<file path="src/rtl/cp0_intc.sv">
// CP0 at the M stage: SR/Cause/EPC/PRId/Count/Compare, exception and interrupt entry, eret.
// int_req is combinational in the entry cycle and state updates at the next edge; no flow control, never stalls.
module cp0_intc #(
  parameter int          NUM_HWINT = 6,
  parameter bit          TIMER_EN  = 1'b1,
  parameter logic [31:0] PRID      = 32'h2019_0701,
  parameter logic [31:0] HANDLER   = 32'h0000_4180
) (
  input  logic                 clk,
  input  logic                 reset,
  input  logic                 we,
  input  logic [4:0]           addr,
  input  logic [31:0]          din,
  output logic [31:0]          dout,
  input  logic [31:0]          pc_m,
  input  logic                 bd_m,
  input  logic [4:0]           exc_code,
  input  logic                 eret_m,
  input  logic [NUM_HWINT-1:0] hwint,
  output logic                 int_req,
  output logic [31:0]          handler_pc,
  output logic [31:0]          epc_out,
  output logic                 exl
);

  localparam logic [4:0] A_COUNT   = 5'd9;
  localparam logic [4:0] A_COMPARE = 5'd11;
  localparam logic [4:0] A_SR      = 5'd12;
  localparam logic [4:0] A_CAUSE   = 5'd13;
  localparam logic [4:0] A_EPC     = 5'd14;
  localparam logic [4:0] A_PRID    = 5'd15;

  logic [5:0]  im;
  logic        ie;
  logic        exl_q;
  logic        bd;
  logic [5:0]  ip;
  logic [4:0]  exc_q;
  logic [31:0] epc;
  logic [31:0] count;
  logic [31:0] compare;
  logic        ti;

  logic [5:0]  hw_ext;
  logic [5:0]  ip_live;
  logic [5:0]  ip_next;
  logic        match;
  logic        ti_live;
  logic        ti_next;
  logic        int_irq;
  logic        exc;
  logic        wr;
  logic [31:0] epc_entry;

  // Bit i of the 6-bit vectors is architectural IP[i+2] / Cause bit 10+i.
  assign hw_ext  = 6'(hwint);
  assign match   = TIMER_EN && (count == compare);
  assign ti_live = ti | match;
  assign ip_live = hw_ext | {ti_live, 5'b0};

  // The entry decision uses live lines so a one-cycle hwint pulse is taken in its own cycle.
  assign int_irq = ie & ~exl_q & (|(im & ip_live));
  assign exc     = (exc_code != 5'd0) & ~exl_q;
  assign int_req = int_irq | exc;

  assign wr        = we & ~int_req;
  assign ti_next   = (wr && addr == A_COMPARE) ? 1'b0 : ti_live;
  assign ip_next   = hw_ext | {ti_next, 5'b0};
  assign epc_entry = bd_m ? (pc_m - 32'd4) : pc_m;

  always_ff @(posedge clk) begin
    if (reset) begin
      im      <= '0;
      ie      <= 1'b0;
      exl_q   <= 1'b0;
      bd      <= 1'b0;
      ip      <= '0;
      exc_q   <= '0;
      epc     <= '0;
      count   <= '0;
      compare <= 32'hFFFF_FFFF;
      ti      <= 1'b0;
    end else begin
      ti <= ti_next;
      ip <= ip_next;
      count <= (wr && addr == A_COUNT) ? din : count + 32'd1;
      if (wr && addr == A_COMPARE) compare <= din;
      if (wr && addr == A_EPC) epc <= {din[31:2], 2'b00};
      if (wr && addr == A_SR) begin
        im    <= din[15:10];
        exl_q <= din[1];
        ie    <= din[0];
      end
      // Later assignments win: an eret in the same cycle as an SR write still clears EXL.
      if (int_req) begin
        exl_q <= 1'b1;
        bd    <= bd_m;
        epc   <= {epc_entry[31:2], 2'b00};
        exc_q <= int_irq ? 5'd0 : exc_code;
      end else if (eret_m && exl_q) begin
        exl_q <= 1'b0;
      end
    end
  end

  always_comb begin
    dout = '0;
    case (addr)
      A_COUNT:   dout = TIMER_EN ? count : 32'd0;
      A_COMPARE: dout = TIMER_EN ? compare : 32'd0;
      A_SR:      dout = {16'b0, im, 8'b0, exl_q, ie};
      A_CAUSE:   dout = {bd, 15'b0, ip, 3'b0, exc_q, 2'b0};
      A_EPC:     dout = epc;
      A_PRID:    dout = PRID;
      default:   dout = '0;
    endcase
  end

  assign handler_pc = HANDLER;
  assign epc_out    = epc;
  assign exl        = exl_q;

endmodule
</file>
<file path="config.mk">
export PLATFORM = ihp-sg13g2
export DESIGN_NAME = cp0_intc
export DESIGN_NICKNAME = d
export VERILOG_FILES = /design/src/rtl/cp0_intc.sv
export SDC_FILE = /design/constraint.sdc
export NUM_CORES = 1
export LEC_CHECK = 0
export BUFFER_PORTS_ARGS = -buffer_cell sg13g2_buf_2
export CORE_MARGIN = 35
export CORE_UTILIZATION = 35
export CTS_CLUSTER_SIZE = 6
export DETAILED_ROUTE_END_ITERATION = 7
export PLACE_DENSITY = 0.54
export REMOVE_ABC_BUFFERS = 1
export SYNTH_ARGS = -nofsm -noshare
export SYNTH_HDL_FRONTEND = slang
export SYNTH_SLANG_ARGS = --single-unit
</file>
<file path="constraint.sdc">
create_clock -name clk -period 2.6 [get_ports clk]
set_clock_uncertainty 0.1 [all_clocks]
set_input_delay 0.26 -clock clk [delete_from_list [all_inputs] [get_ports clk]]
set_output_delay 0.26 -clock clk [all_outputs]
set_load 0.01 [all_outputs]
</file>
Yosys cells after proc, flatten, opt, wreduce, memory -nomap -nowiden. Index checks and enable logic that the tools add are counted.

Add/sub/neg operators: 2. Eq/ne operators: 7. Mux-type cells: 10. Bitwise logic cells: 11. Reduce and logical (&&, ||, !) cells: 9.

Operators by type and width (number): 32-bit case mux with 6 select lines (1); 32-bit two-way mux (4); 32-bit by 1-bit adder with 32-bit output (second input constant) (1); 32-bit == test (1); 32-bit by 3-bit subtractor with 32-bit output (second input constant) (1); 5-bit by 4-bit == test with 1-bit output (second input constant) (6); 6-bit bitwise OR (2); 6-bit bitwise AND (1); 6-bit OR reduction (1); 1-bit logical AND (5); 5-bit two-way mux (1); 5-bit nonzero test (1); 1-bit bitwise AND (4); 1-bit two-way mux (4); 3-bit nonzero test (1); 1-bit inverter (2); 1-bit bitwise OR (2); 2-bit nonzero test (1).

Register bits: 115. Input bits: 85.

Longest topological paths before layout. Gate-level depths: netlist (run 1).

Depth in word-level cells: 13. Depth in mapped cells: 11. Depth with buffers taken out: 7.

Least setup slack after synthesis (run 1). No wires, ideal clock.

Path type: reg-to-reg. From: reg count[10]. To: reg epc[21] (netlist: epc_out[21]). Setup time: 0.122 ns. Arrival time: 1.383 ns. Path slack: 0.996 ns. Stages on the path, launching flop included: 12. Buffers on the path: 4. Clock period less this slack: 1.604 ns. Cells stage by stage: dfrbpq_1 -> buf_8 -> xor2_1 -> nor4_2 -> and4_1 -> buf_2 -> nand4_1 -> a21o_1 -> buf_8 -> inv_8 -> buf_16 -> mux2_1.

Word-level cells in the longest chain between the ends: 11. Elaborated cells between the ends (all ways): 12.

RTL lines: start, declared (line 40) `logic [31:0] count;`; start signal, assigned (line 86) `count <= (wr && addr == A_COUNT) ? din : count + 32'd1;`; 32-bit == test (*) (line 57) `assign match = TIMER_EN && (count == compare);`; 1-bit bitwise OR (*) (line 58) `assign ti_live = ti | match;`; 6-bit bitwise OR (*) (line 59) `assign ip_live = hw_ext | {ti_live, 5'b0};`; 6-bit bitwise AND (*) (line 62) `assign int_irq = ie & ~exl_q & (|(im & ip_live));`; 6-bit OR reduction (*) (line 62); 1-bit bitwise AND (*) (line 62); 1-bit bitwise OR (*) (line 64) `assign int_req = int_irq | exc;`; via int_req (line 20) `output logic int_req,`; 1-bit inverter (line 66) `assign wr = we & ~int_req;`; 1-bit bitwise AND (line 66); 1-bit logical AND (line 88) `if (wr && addr == A_EPC) epc <= {din[31:2], 2'b00};`; 2-bit nonzero test (no source line); end signal, assigned (line 88); end signal, assigned (line 98) `epc <= {epc_entry[31:2], 2'b00};`; end, declared (line 39) `logic [31:0] epc;`.

The timed path passes the listed nets; every way through them passes the cells marked *. A chain may end at the register's enable or synchronous reset.

Worst setup path after layout (run 1).
From: reg count[20]. To: out int_req.

Word-level cells in the longest chain between the ends: 7.

RTL lines (line): 32-bit == test (57); 1-bit bitwise OR (58); 6-bit bitwise OR (59); 6-bit bitwise AND (62); 6-bit OR reduction (62); 1-bit bitwise AND (62); 1-bit bitwise OR (64); end, declared (20).

Every way passes these cells.

==> impl_metrics.ini, run 1 <==
[clock_tree]
cts_tree = done
clk_path_buf_depth = 3
postCtsSetupRepairBufs = 0
clk_pin_slew_ns = 0.02
cts_buffers = 49
cts_max_level = 5
clock_latency_ns = 0.37
clock-sinks = 115
root_buffer = buf_8

[sta]
finalMaxSlewViolations = 0
period_share = 0.886
setup_ws_ns = 0.297
tightest_slew_ns = 0.625
max_freq_ghz = 0.434
slew_headroom = 0.751
fin_hold_ws_ns = 0.0293
timing.setup.tns_ns = 0
setup_viol = 0
min_period_ns = 2.30
rsz0062_at_grt = no
drv_fanout = 1
hold_viol_final = 0

[grt]
gr-total-overflow = 0
grt_pass1_wl_um = 60900
grt_max_degree = 17
first_global_vias = 7910
antenna_found_initial = 0
grt.total_usage = 0.0690

[synthesis]
synth-seq-cells = 115
synth_ff_type = dfrbpq_1
synth_compound_gate_area_share = 0.0876
postSynthAreaPerCell_um2 = 15.4
synth_mux_area_frac = 0.137
yosysSeqAreaShare = 0.362
yosysWarnings = 1
syn_area_um2 = 15600
synthCells = 1014
synth_cell_types = 36
synth-simple-area-share = 0.234
synth_comb_area_leader = simple AND/OR/NAND/NOR gates
synthXorXnorAreaFrac = 0.0745

[routing]
drc_errors = 0
dr.pass1.iters = 4
route.antenna.remaining_nets = 0
dr.first_iter.drc_count = 375
vias_per_cell = 5.56
wirelength_um = 42000
vias = 7464
detail_route.wl_per_cell_um = 31.3

[setup_path]
r2r_slack_ns = 0.51
r2r-start = count[20]
worst_ep_required_time_ns = 2.24
cp-end-kind = output port
r2r_cells = 8
regToRegEndpoint = epc_out[19]
crit_fanout = 7
critical_path_class = reg2out
start_kind = register
cp.arrival_ns = 1.94

[worst_hold_path]
hp-class = in2reg
holdPathEnd = exc_q[2]
hp-start = exc_code[2]
whs_path_depth = 4

[floorplan]
rows = 55
tapCellCount = 0
die_w_um = 281
die_area_um2 = 78900
pin_count = 183
die_h_um = 281
design.core.area_um2 = 43800
initial_core_util = 0.356

[cells_and_area]
nNetsFinal = 1416
area_delta_synth_final_pct = 22.0
layout.area.seq_um2 = 5630
diodes = 0
final_util = 0.434
fin_cells = 1342
multiInputGateArea_um2 = 8320
final_cell_area_um2 = 19000
drive_above_1_share = 0.163
nFillCells = 2783

[outcome]
status = finished with violations
violations = max-fanout violations

[placement]
dpl_worst_slack_ns = 0.413
gp_congestion = 0.533
dpl_cell_area_um2 = 17300
placedCellCount = 1273
hpwl_um = 34600
place.port_buffers = 146

[flow_run]
drv_cap = 0

[power]
cellPowerDensity_nw_per_um2 = 288
leakagePower_nw = 1640
p_total_mw = 5.47
vdd_ir_drop_max_mv = 3.77
-- worst max path at each step --
| stage | from | endpoint | slack, ns | depth (start not counted) |
|---|---|---|---|---|
| after floorplan | addr[3] | compare[0] | -0.67 | 6 |
| after global placement | hwint[2] | count[7] | 0.42 | 8 |
| after detailed placement | addr[0] | count[5] | 0.41 | 8 |
| after CTS | count[29] | int_req | 0.24 | 7 |
| after global routing | count[29] | int_req | 0.06 | 7 |
| final | count[20] | int_req | 0.30 | 7 |
-- cell usage after synthesis, types with 13 or more instances --
master / n / area share
a21oi_1: 44 / 0.026
a22oi_1: 37 / 0.026
and2_1: 13 / 0.0076
buf_1: 91 / 0.042
dfrbpq_1: 115 / 0.36
inv_1: 40 / 0.014
mux2_1: 118 / 0.14
nand2_1: 68 / 0.032
nand2b_1: 37 / 0.022
nand3_1: 18 / 0.010
nor2_1: 68 / 0.032
nor2b_1: 51 / 0.030
nor3_1: 14 / 0.0082
nor4_1: 17 / 0.012
o21ai_1: 32 / 0.019
or2_1: 67 / 0.039
xnor2_1: 31 / 0.029
xor2_1: 49 / 0.046
-- cells in the final DEF, fill, tap and decap left out, types with 6 or more instances in the layout --
| master | count |
|---|---|
| a21o_1 | 9 |
| a21oi_1 | 44 |
| a221oi_1 | 11 |
| a22oi_1 | 37 |
| and2_1 | 13 |
| and4_1 | 6 |
| buf_1 | 82 |
| buf_16 | 16 |
| buf_2 | 154 |
| buf_8 | 34 |
| dfrbpq_1 | 115 |
| dlygate4sd3_1 | 7 |
| inv_1 | 53 |
| mux2_1 | 118 |
| nand2_1 | 68 |
| nand2b_1 | 37 |
| nand3_1 | 18 |
| nand4_1 | 11 |
| nor2_1 | 68 |
| nor2b_1 | 51 |
| nor3_1 | 14 |
| nor4_1 | 17 |
| nor4_2 | 9 |
| o21ai_1 | 32 |
| or2_1 | 67 |
| tiehi | 118 |
| tielo | 31 |
| xnor2_1 | 31 |
| xor2_1 | 49 |
-- final cells by class --
type	count	area share
multi-input cells	729	0.438
flip-flops and latches	115	0.297
repair buffers	245	0.113
clock buffers	49	0.0792
tie cells	149	0.0569
inverters	42	0.0130
clock inverters	13	0.00372
-- metal layers --
metal / vias to the layer above / part of all wire / wire [µm] / track usage
Metal1: 3966 / - / - / -
Metal2: 3372 / 0.54 / 22500 / 0.169
Metal3: 126 / 0.44 / 18500 / 0.111
Metal4: 0 / 0.024 / 998 / 0.00202
Metal5: - / 0 / 0 / 0
-- power breakdown --
group | switching, mW | total [mW] | internal (mW)
combinational | 0.247 | 0.446 | 0.199
sequential | 0.0356 | 2.44 | 2.40
clock | 0.750 | 2.59 | 1.84
total | 1.03 | 5.47 | 4.44
-- sequential cells by signal (all words and copies together), names as in the netlist --
register,cells
bd,1
compare,32
count,32
epc_out,30
exc_q,5
exl,1
ie,1
im,6
ip,6
ti,1
-- cell families after synthesis --
| group | count (synthesis) |
|---|---|
| AOI/OAI and AO/OA | 133 |
| xor gates and xnor gates | 80 |
| buffers and inverters | 168 |
| DFF | 115 |
| muxes | 118 |
| other | 2 |
| and+or+nand+nor | 398 |
-- worst max-delay path, stage by stage, from the launching register on --
cell	delay [ns]
dfrbpq_1	0.26
xor2_1	0.11
nor4_2	0.23
and4_1	0.27
nand4_1	0.16
a21o_1	0.34
inv_8	0.09
buf_2	0.10
-- timing repair --
item,in CTS,in global routing
hold endpoints to repair,7,0
resized for setup,0,0
hold buffers,7,0
Power figures use the tool's default switching activity.
==> inputs of run 2 (changes only) <==
CTS_BUF_LIST = sg13g2_buf_16   (was default)
==> run 2 against run 1 <==
Net effect:
- the run still ends with max-fanout violations unresolved
- utilization rose by 1.4 points
- clock power rose by 41%
- register-to-register slack barely moved
- global-route usage barely moved
- highest routed layer is now Metal5
==> impl_metrics.ini, run 2 (same netlist as run 1, synthesis figures left out) <==
[placement]
hpwl_um = 34600
place.port_buffers = 146
gp_congestion = 0.533
dpl_worst_slack_ns = 0.413
dpl_cell_area_um2 = 17300
placedCellCount = 1273

[clock_tree]
cts_buffers = 49
postCtsSetupRepairBufs = 0
clk_path_buf_depth = 3
clk_pin_slew_ns = 0.02
clock_latency_ns = 0.29
root_buffer = buf_16
cts-hold-fix-buffers = 0
cts_tree = done
cts_max_level = 5
cts-resized-gates = 0
clock-sinks = 115

[power]
power_frac_clock = 0.559
cellPowerDensity_nw_per_um2 = 333
leakagePower_nw = 1620
power_frac_comb = 0.067
vdd_ir_drop_max_mv = 9.33
p_int_mw = 5.34
pwr-share-seq = 0.374
p_total_mw = 6.53
switching_share = 0.182
power.switching_mw = 1.19

[grt]
first_global_vias = 7917
grt.total_usage = 0.0690
grt_pass1_wl_um = 60800
gr-max-usage-layer = Metal2
grtUsagemetal2 = 0.169
antenna_found_initial = 0
gr-usage-metal3 = 0.111
grt_use_metal4 = 0.00212
gr-total-overflow = 0
grt_max_degree = 17

[routing]
dr_wl_metal4_um = 1010
wirelength_um = 42000
dr.pass1.iters = 4
vias_per_cell = 5.57
detail_route.wl_per_cell_um = 31.4
route.antenna.remaining_nets = 0
metal2Wirelength_um = 22500
vias = 7441
drc_errors = 0
routed-wl-metal3_um = 18500
dr.first_iter.drc_count = 359

[cells_and_area]
final_cell_area_um2 = 19600
area_delta_synth_final_pct = 25.8
mostFrequentLayoutCells = 154 x buf_2, 118 x mux2_1, 118 x tiehi
final_util = 0.448
fin_cells = 1335
final_common_cell = buf_2
drive_above_1_share = 0.164
layout.area.seq_um2 = 5630
nNetsFinal = 1409
multiInputGateArea_um2 = 8320
nFillCells = 2735
diodes = 0

[sta]
drv_fanout = 1
rsz0062_at_grt = no
setup_ws_ns = 0.379
tightest_slew_ns = 0.662
period_share = 0.854
min_period_ns = 2.22
max_freq_ghz = 0.450
finalMaxSlewViolations = 0
setup_viol = 0
fin_hold_ws_ns = 0.0327
timing.setup.tns_ns = 0
slew_headroom = 0.736
hold_viol_final = 0

[setup_path]
critical_path_class = reg2out
crit_start = count[20]
path_cells = xor2_1 -> nor4_2 -> and4_1 -> nand4_1 -> a21o_1 -> inv_8 -> buf_2
r2r-start = im[2]
cp.arrival_ns = 1.86
start_kind = register
cpMaxStageDelayCell = a21o_1
cp_num_buf_inv = 2
cp_top_family = simple AND/OR/NAND/NOR gates
worst_ep_required_time_ns = 2.24
cp-end-kind = output port
crit_fanout = 7
cpPeakStageDelay_ns = 0.34

[floorplan]
die_w_um = 281
rows = 55
design.core.area_um2 = 43800
pin_count = 183
die_area_um2 = 78900
die_h_um = 281
tapCellCount = 0
initial_core_util = 0.356

[worst_hold_path]
hp-start = eret_m
hp-class = in2reg

[outcome]
status = finished with violations
violations = max-fanout violations

[flow_run]
drv_cap = 0
run 2: changes by cell type in the layout (fill, tap and decap cells not counted):
cell,delta
buf_16,+33
buf_8,-33
dlygate4sd3_1,-7
run 2: worst reg2reg max path, stage delays in order, from the launching register on:
cell and delay [ns]:
dfrbpq_1 0.19, a22oi_1 0.19, nand4_1 0.16, a21oi_1 0.19, nand3_1 0.12, o21ai_1 0.54, buf_4 0.31, mux2_1 0.18
run 2: power groups by stage:
stage	logic, mW	clock network (mW)	registers (mW)
after floorplan	0.215	0	2.45
after global placement	0.437	0	2.45
after detailed placement	0.438	0	2.45
after CTS	0.440	3.67	2.44
after global routing	0.490	3.77	2.44
final	0.439	3.65	2.44
run 2: area by class of cell:
cell class	instances	share of cell area
clock buffers	49	0.113
clock inverters	13	0.00361
inverters	42	0.0126
multi-input cells	729	0.424
flip-flops and latches	115	0.287
tie cells	149	0.0552
repair buffers	238	0.104
run 2: per-layer routing:
layer,share of wire,vias to the layer above
Metal1,-,3958
Metal2,0.54,3350
Metal3,0.44,131
Metal4,0.024,2
Metal5,0.000071,-
run 2: final timing paths:
check / to / slack (ns) / cells after the start
worst max-delay path: int_req / 0.38 / 7
worst min-delay path: exl / 0.03 / 2
worst min register to register: exc_q[4] / 0.21 / 2
worst max register to register: count[5] / 0.51 / 7
==> inputs of run 3 (changes only) <==
CELL_PAD_IN_SITES_DETAIL_PLACEMENT = 0   (was default)
CELL_PAD_IN_SITES_GLOBAL_PLACEMENT = 2   (was default)
PLACE_DENSITY = 0.79   (was 0.54)
==> run 3 against run 2 <==
Net effect:
- utilization rose by 0.095 points
- the flow still finishes with violations (max-fanout violations)
- setup slack got worse by 0.081 ns
- combinational power rose by 0.9%
- critical path type unchanged
- non-clock buffer count rose by 6
- clock power barely moved
==> impl_metrics.ini, run 3 (same netlist as run 1, synthesis figures left out) <==
[grt]
antenna_found_initial = 0
gr-total-overflow = 0
first_global_vias = 8041
grt_pass1_wl_um = 62500
grt_max_degree = 17
grt.total_usage = 0.0707

[sta]
min_period_ns = 2.30
period_share = 0.886
drv_fanout = 1
rsz0062_at_grt = no
max_freq_ghz = 0.434
hold_viol_final = 0
tightest_slew_ns = 0.461
setup_ws_ns = 0.297
setup_viol = 0
finalMaxSlewViolations = 0
fin_hold_ws_ns = 0.0224
slew_headroom = 0.816

[clock_tree]
root_buffer = buf_16
clock-sinks = 115
postCtsSetupRepairBufs = 0
cts_buffers = 49
clk_path_buf_depth = 3
clock_latency_ns = 0.29
cts_max_level = 5
clk_pin_slew_ns = 0.02
cts_tree = done

[routing]
wirelength_um = 42800
route.antenna.remaining_nets = 0
dr.first_iter.drc_count = 395
drc_errors = 0
vias_per_cell = 5.58
detail_route.wl_per_cell_um = 31.9
dr.pass1.iters = 4
vias = 7480

[power]
vdd_ir_drop_max_mv = 4.77
p_total_mw = 6.53
leakagePower_nw = 1620
switching_share = 0.182
cellPowerDensity_nw_per_um2 = 332
p_int_mw = 5.34
power_frac_clock = 0.559
pwr-share-seq = 0.373
power_frac_comb = 0.068
power.switching_mw = 1.19

[floorplan]
initial_core_util = 0.356
die_w_um = 281
die_h_um = 281
rows = 55
die_area_um2 = 78900
design.core.area_um2 = 43800
tapCellCount = 0
pin_count = 183

[cells_and_area]
final_util = 0.448
final_common_cell = buf_2
mostFrequentLayoutCells = 156 x buf_2, 118 x mux2_1, 118 x tiehi
diodes = 0
area_delta_synth_final_pct = 26.1
fin_cells = 1341
drive_above_1_share = 0.163
nFillCells = 2714
nNetsFinal = 1415

[setup_path]
critical_path_class = reg2out
cp.arrival_ns = 1.94
crit_fanout = 8
start_kind = register
cp-end-kind = output port
worst_ep_required_time_ns = 2.24

[placement]
placedCellCount = 1277
hpwl_um = 35300
dpl_worst_slack_ns = 0.366
gp_congestion = 0.528
place.port_buffers = 146

[outcome]
violations = max-fanout violations
status = finished with violations

[worst_hold_path]
hp-class = in2reg

[flow_run]
drv_cap = 0
## run 3: cell count changes in the layout (fill, tap and decap cells not counted), sizes merged
cell,delta
dlygate4sd3,+2
buf,+4
## run 3: final timing paths
| kind | start | endpoint | slack (ns) | cells after the start |
|---|---|---|---|---|
| max | count[29] | int_req | 0.30 | 7 |
| min | eret_m | exl | 0.02 | 2 |
| max reg2reg | count[29] | epc_out[16] | 0.46 | 7 |
| min reg2reg | exc_q[4] | exc_q[4] | 0.20 | 2 |
## run 3: area by class of cell
class,instances,area [µm²],share of cell area
sequential,115,5630,0.287
tie,149,1080,0.0550
clock inverter,13,70.8,0.00360
inverter,42,247,0.0126
timing repair buffer,244,2070,0.105
clock buffer,49,2220,0.113
multi-input combinational,729,8320,0.423
## run 3: timing repair
item / in CTS / in global routing
hold endpoints to repair: 1 / 1
hold buffers: 1 / 1
gates resized for setup: 0 / 0
## run 3: layer usage
layer | track usage | vias to the layer above | routed length [µm]
Metal3 | 0.115 | 135 | 19200
Metal4 | 0.00117 | 0 | 787
Metal5 | 0 | - | 0
Metal2 | 0.172 | 3384 | 22900
Metal1 | - | 3961 | -
## run 3: power groups by stage
stage | registers [mW] | logic, mW | clock network (mW)
finish | 2.44 | 0.443 | 3.65
global route | 2.44 | 0.495 | 3.77
CTS | 2.44 | 0.444 | 3.67
detailed placement | 2.45 | 0.441 | 0
global placement | 2.45 | 0.440 | 0
floorplan | 2.45 | 0.215 | 0
## run 3: critical path: stages (launching register included)
cell	delay, ns
dfrbpq_1	0.23
xor2_1	0.13
nor4_2	0.31
and4_1	0.29
nand4_1	0.18
a21o_1	0.32
inv_8	0.09
buf_2	0.10
## run 3: metrics by stage
step	setup TNS (ns)	area, µm²
6_report	0	19600
5_1_grt	0	19600
4_1_cts	0	19600
3_5_place_dp	0	17300
3_3_place_gp	0	17300
2_1_floorplan	-43.73	15300
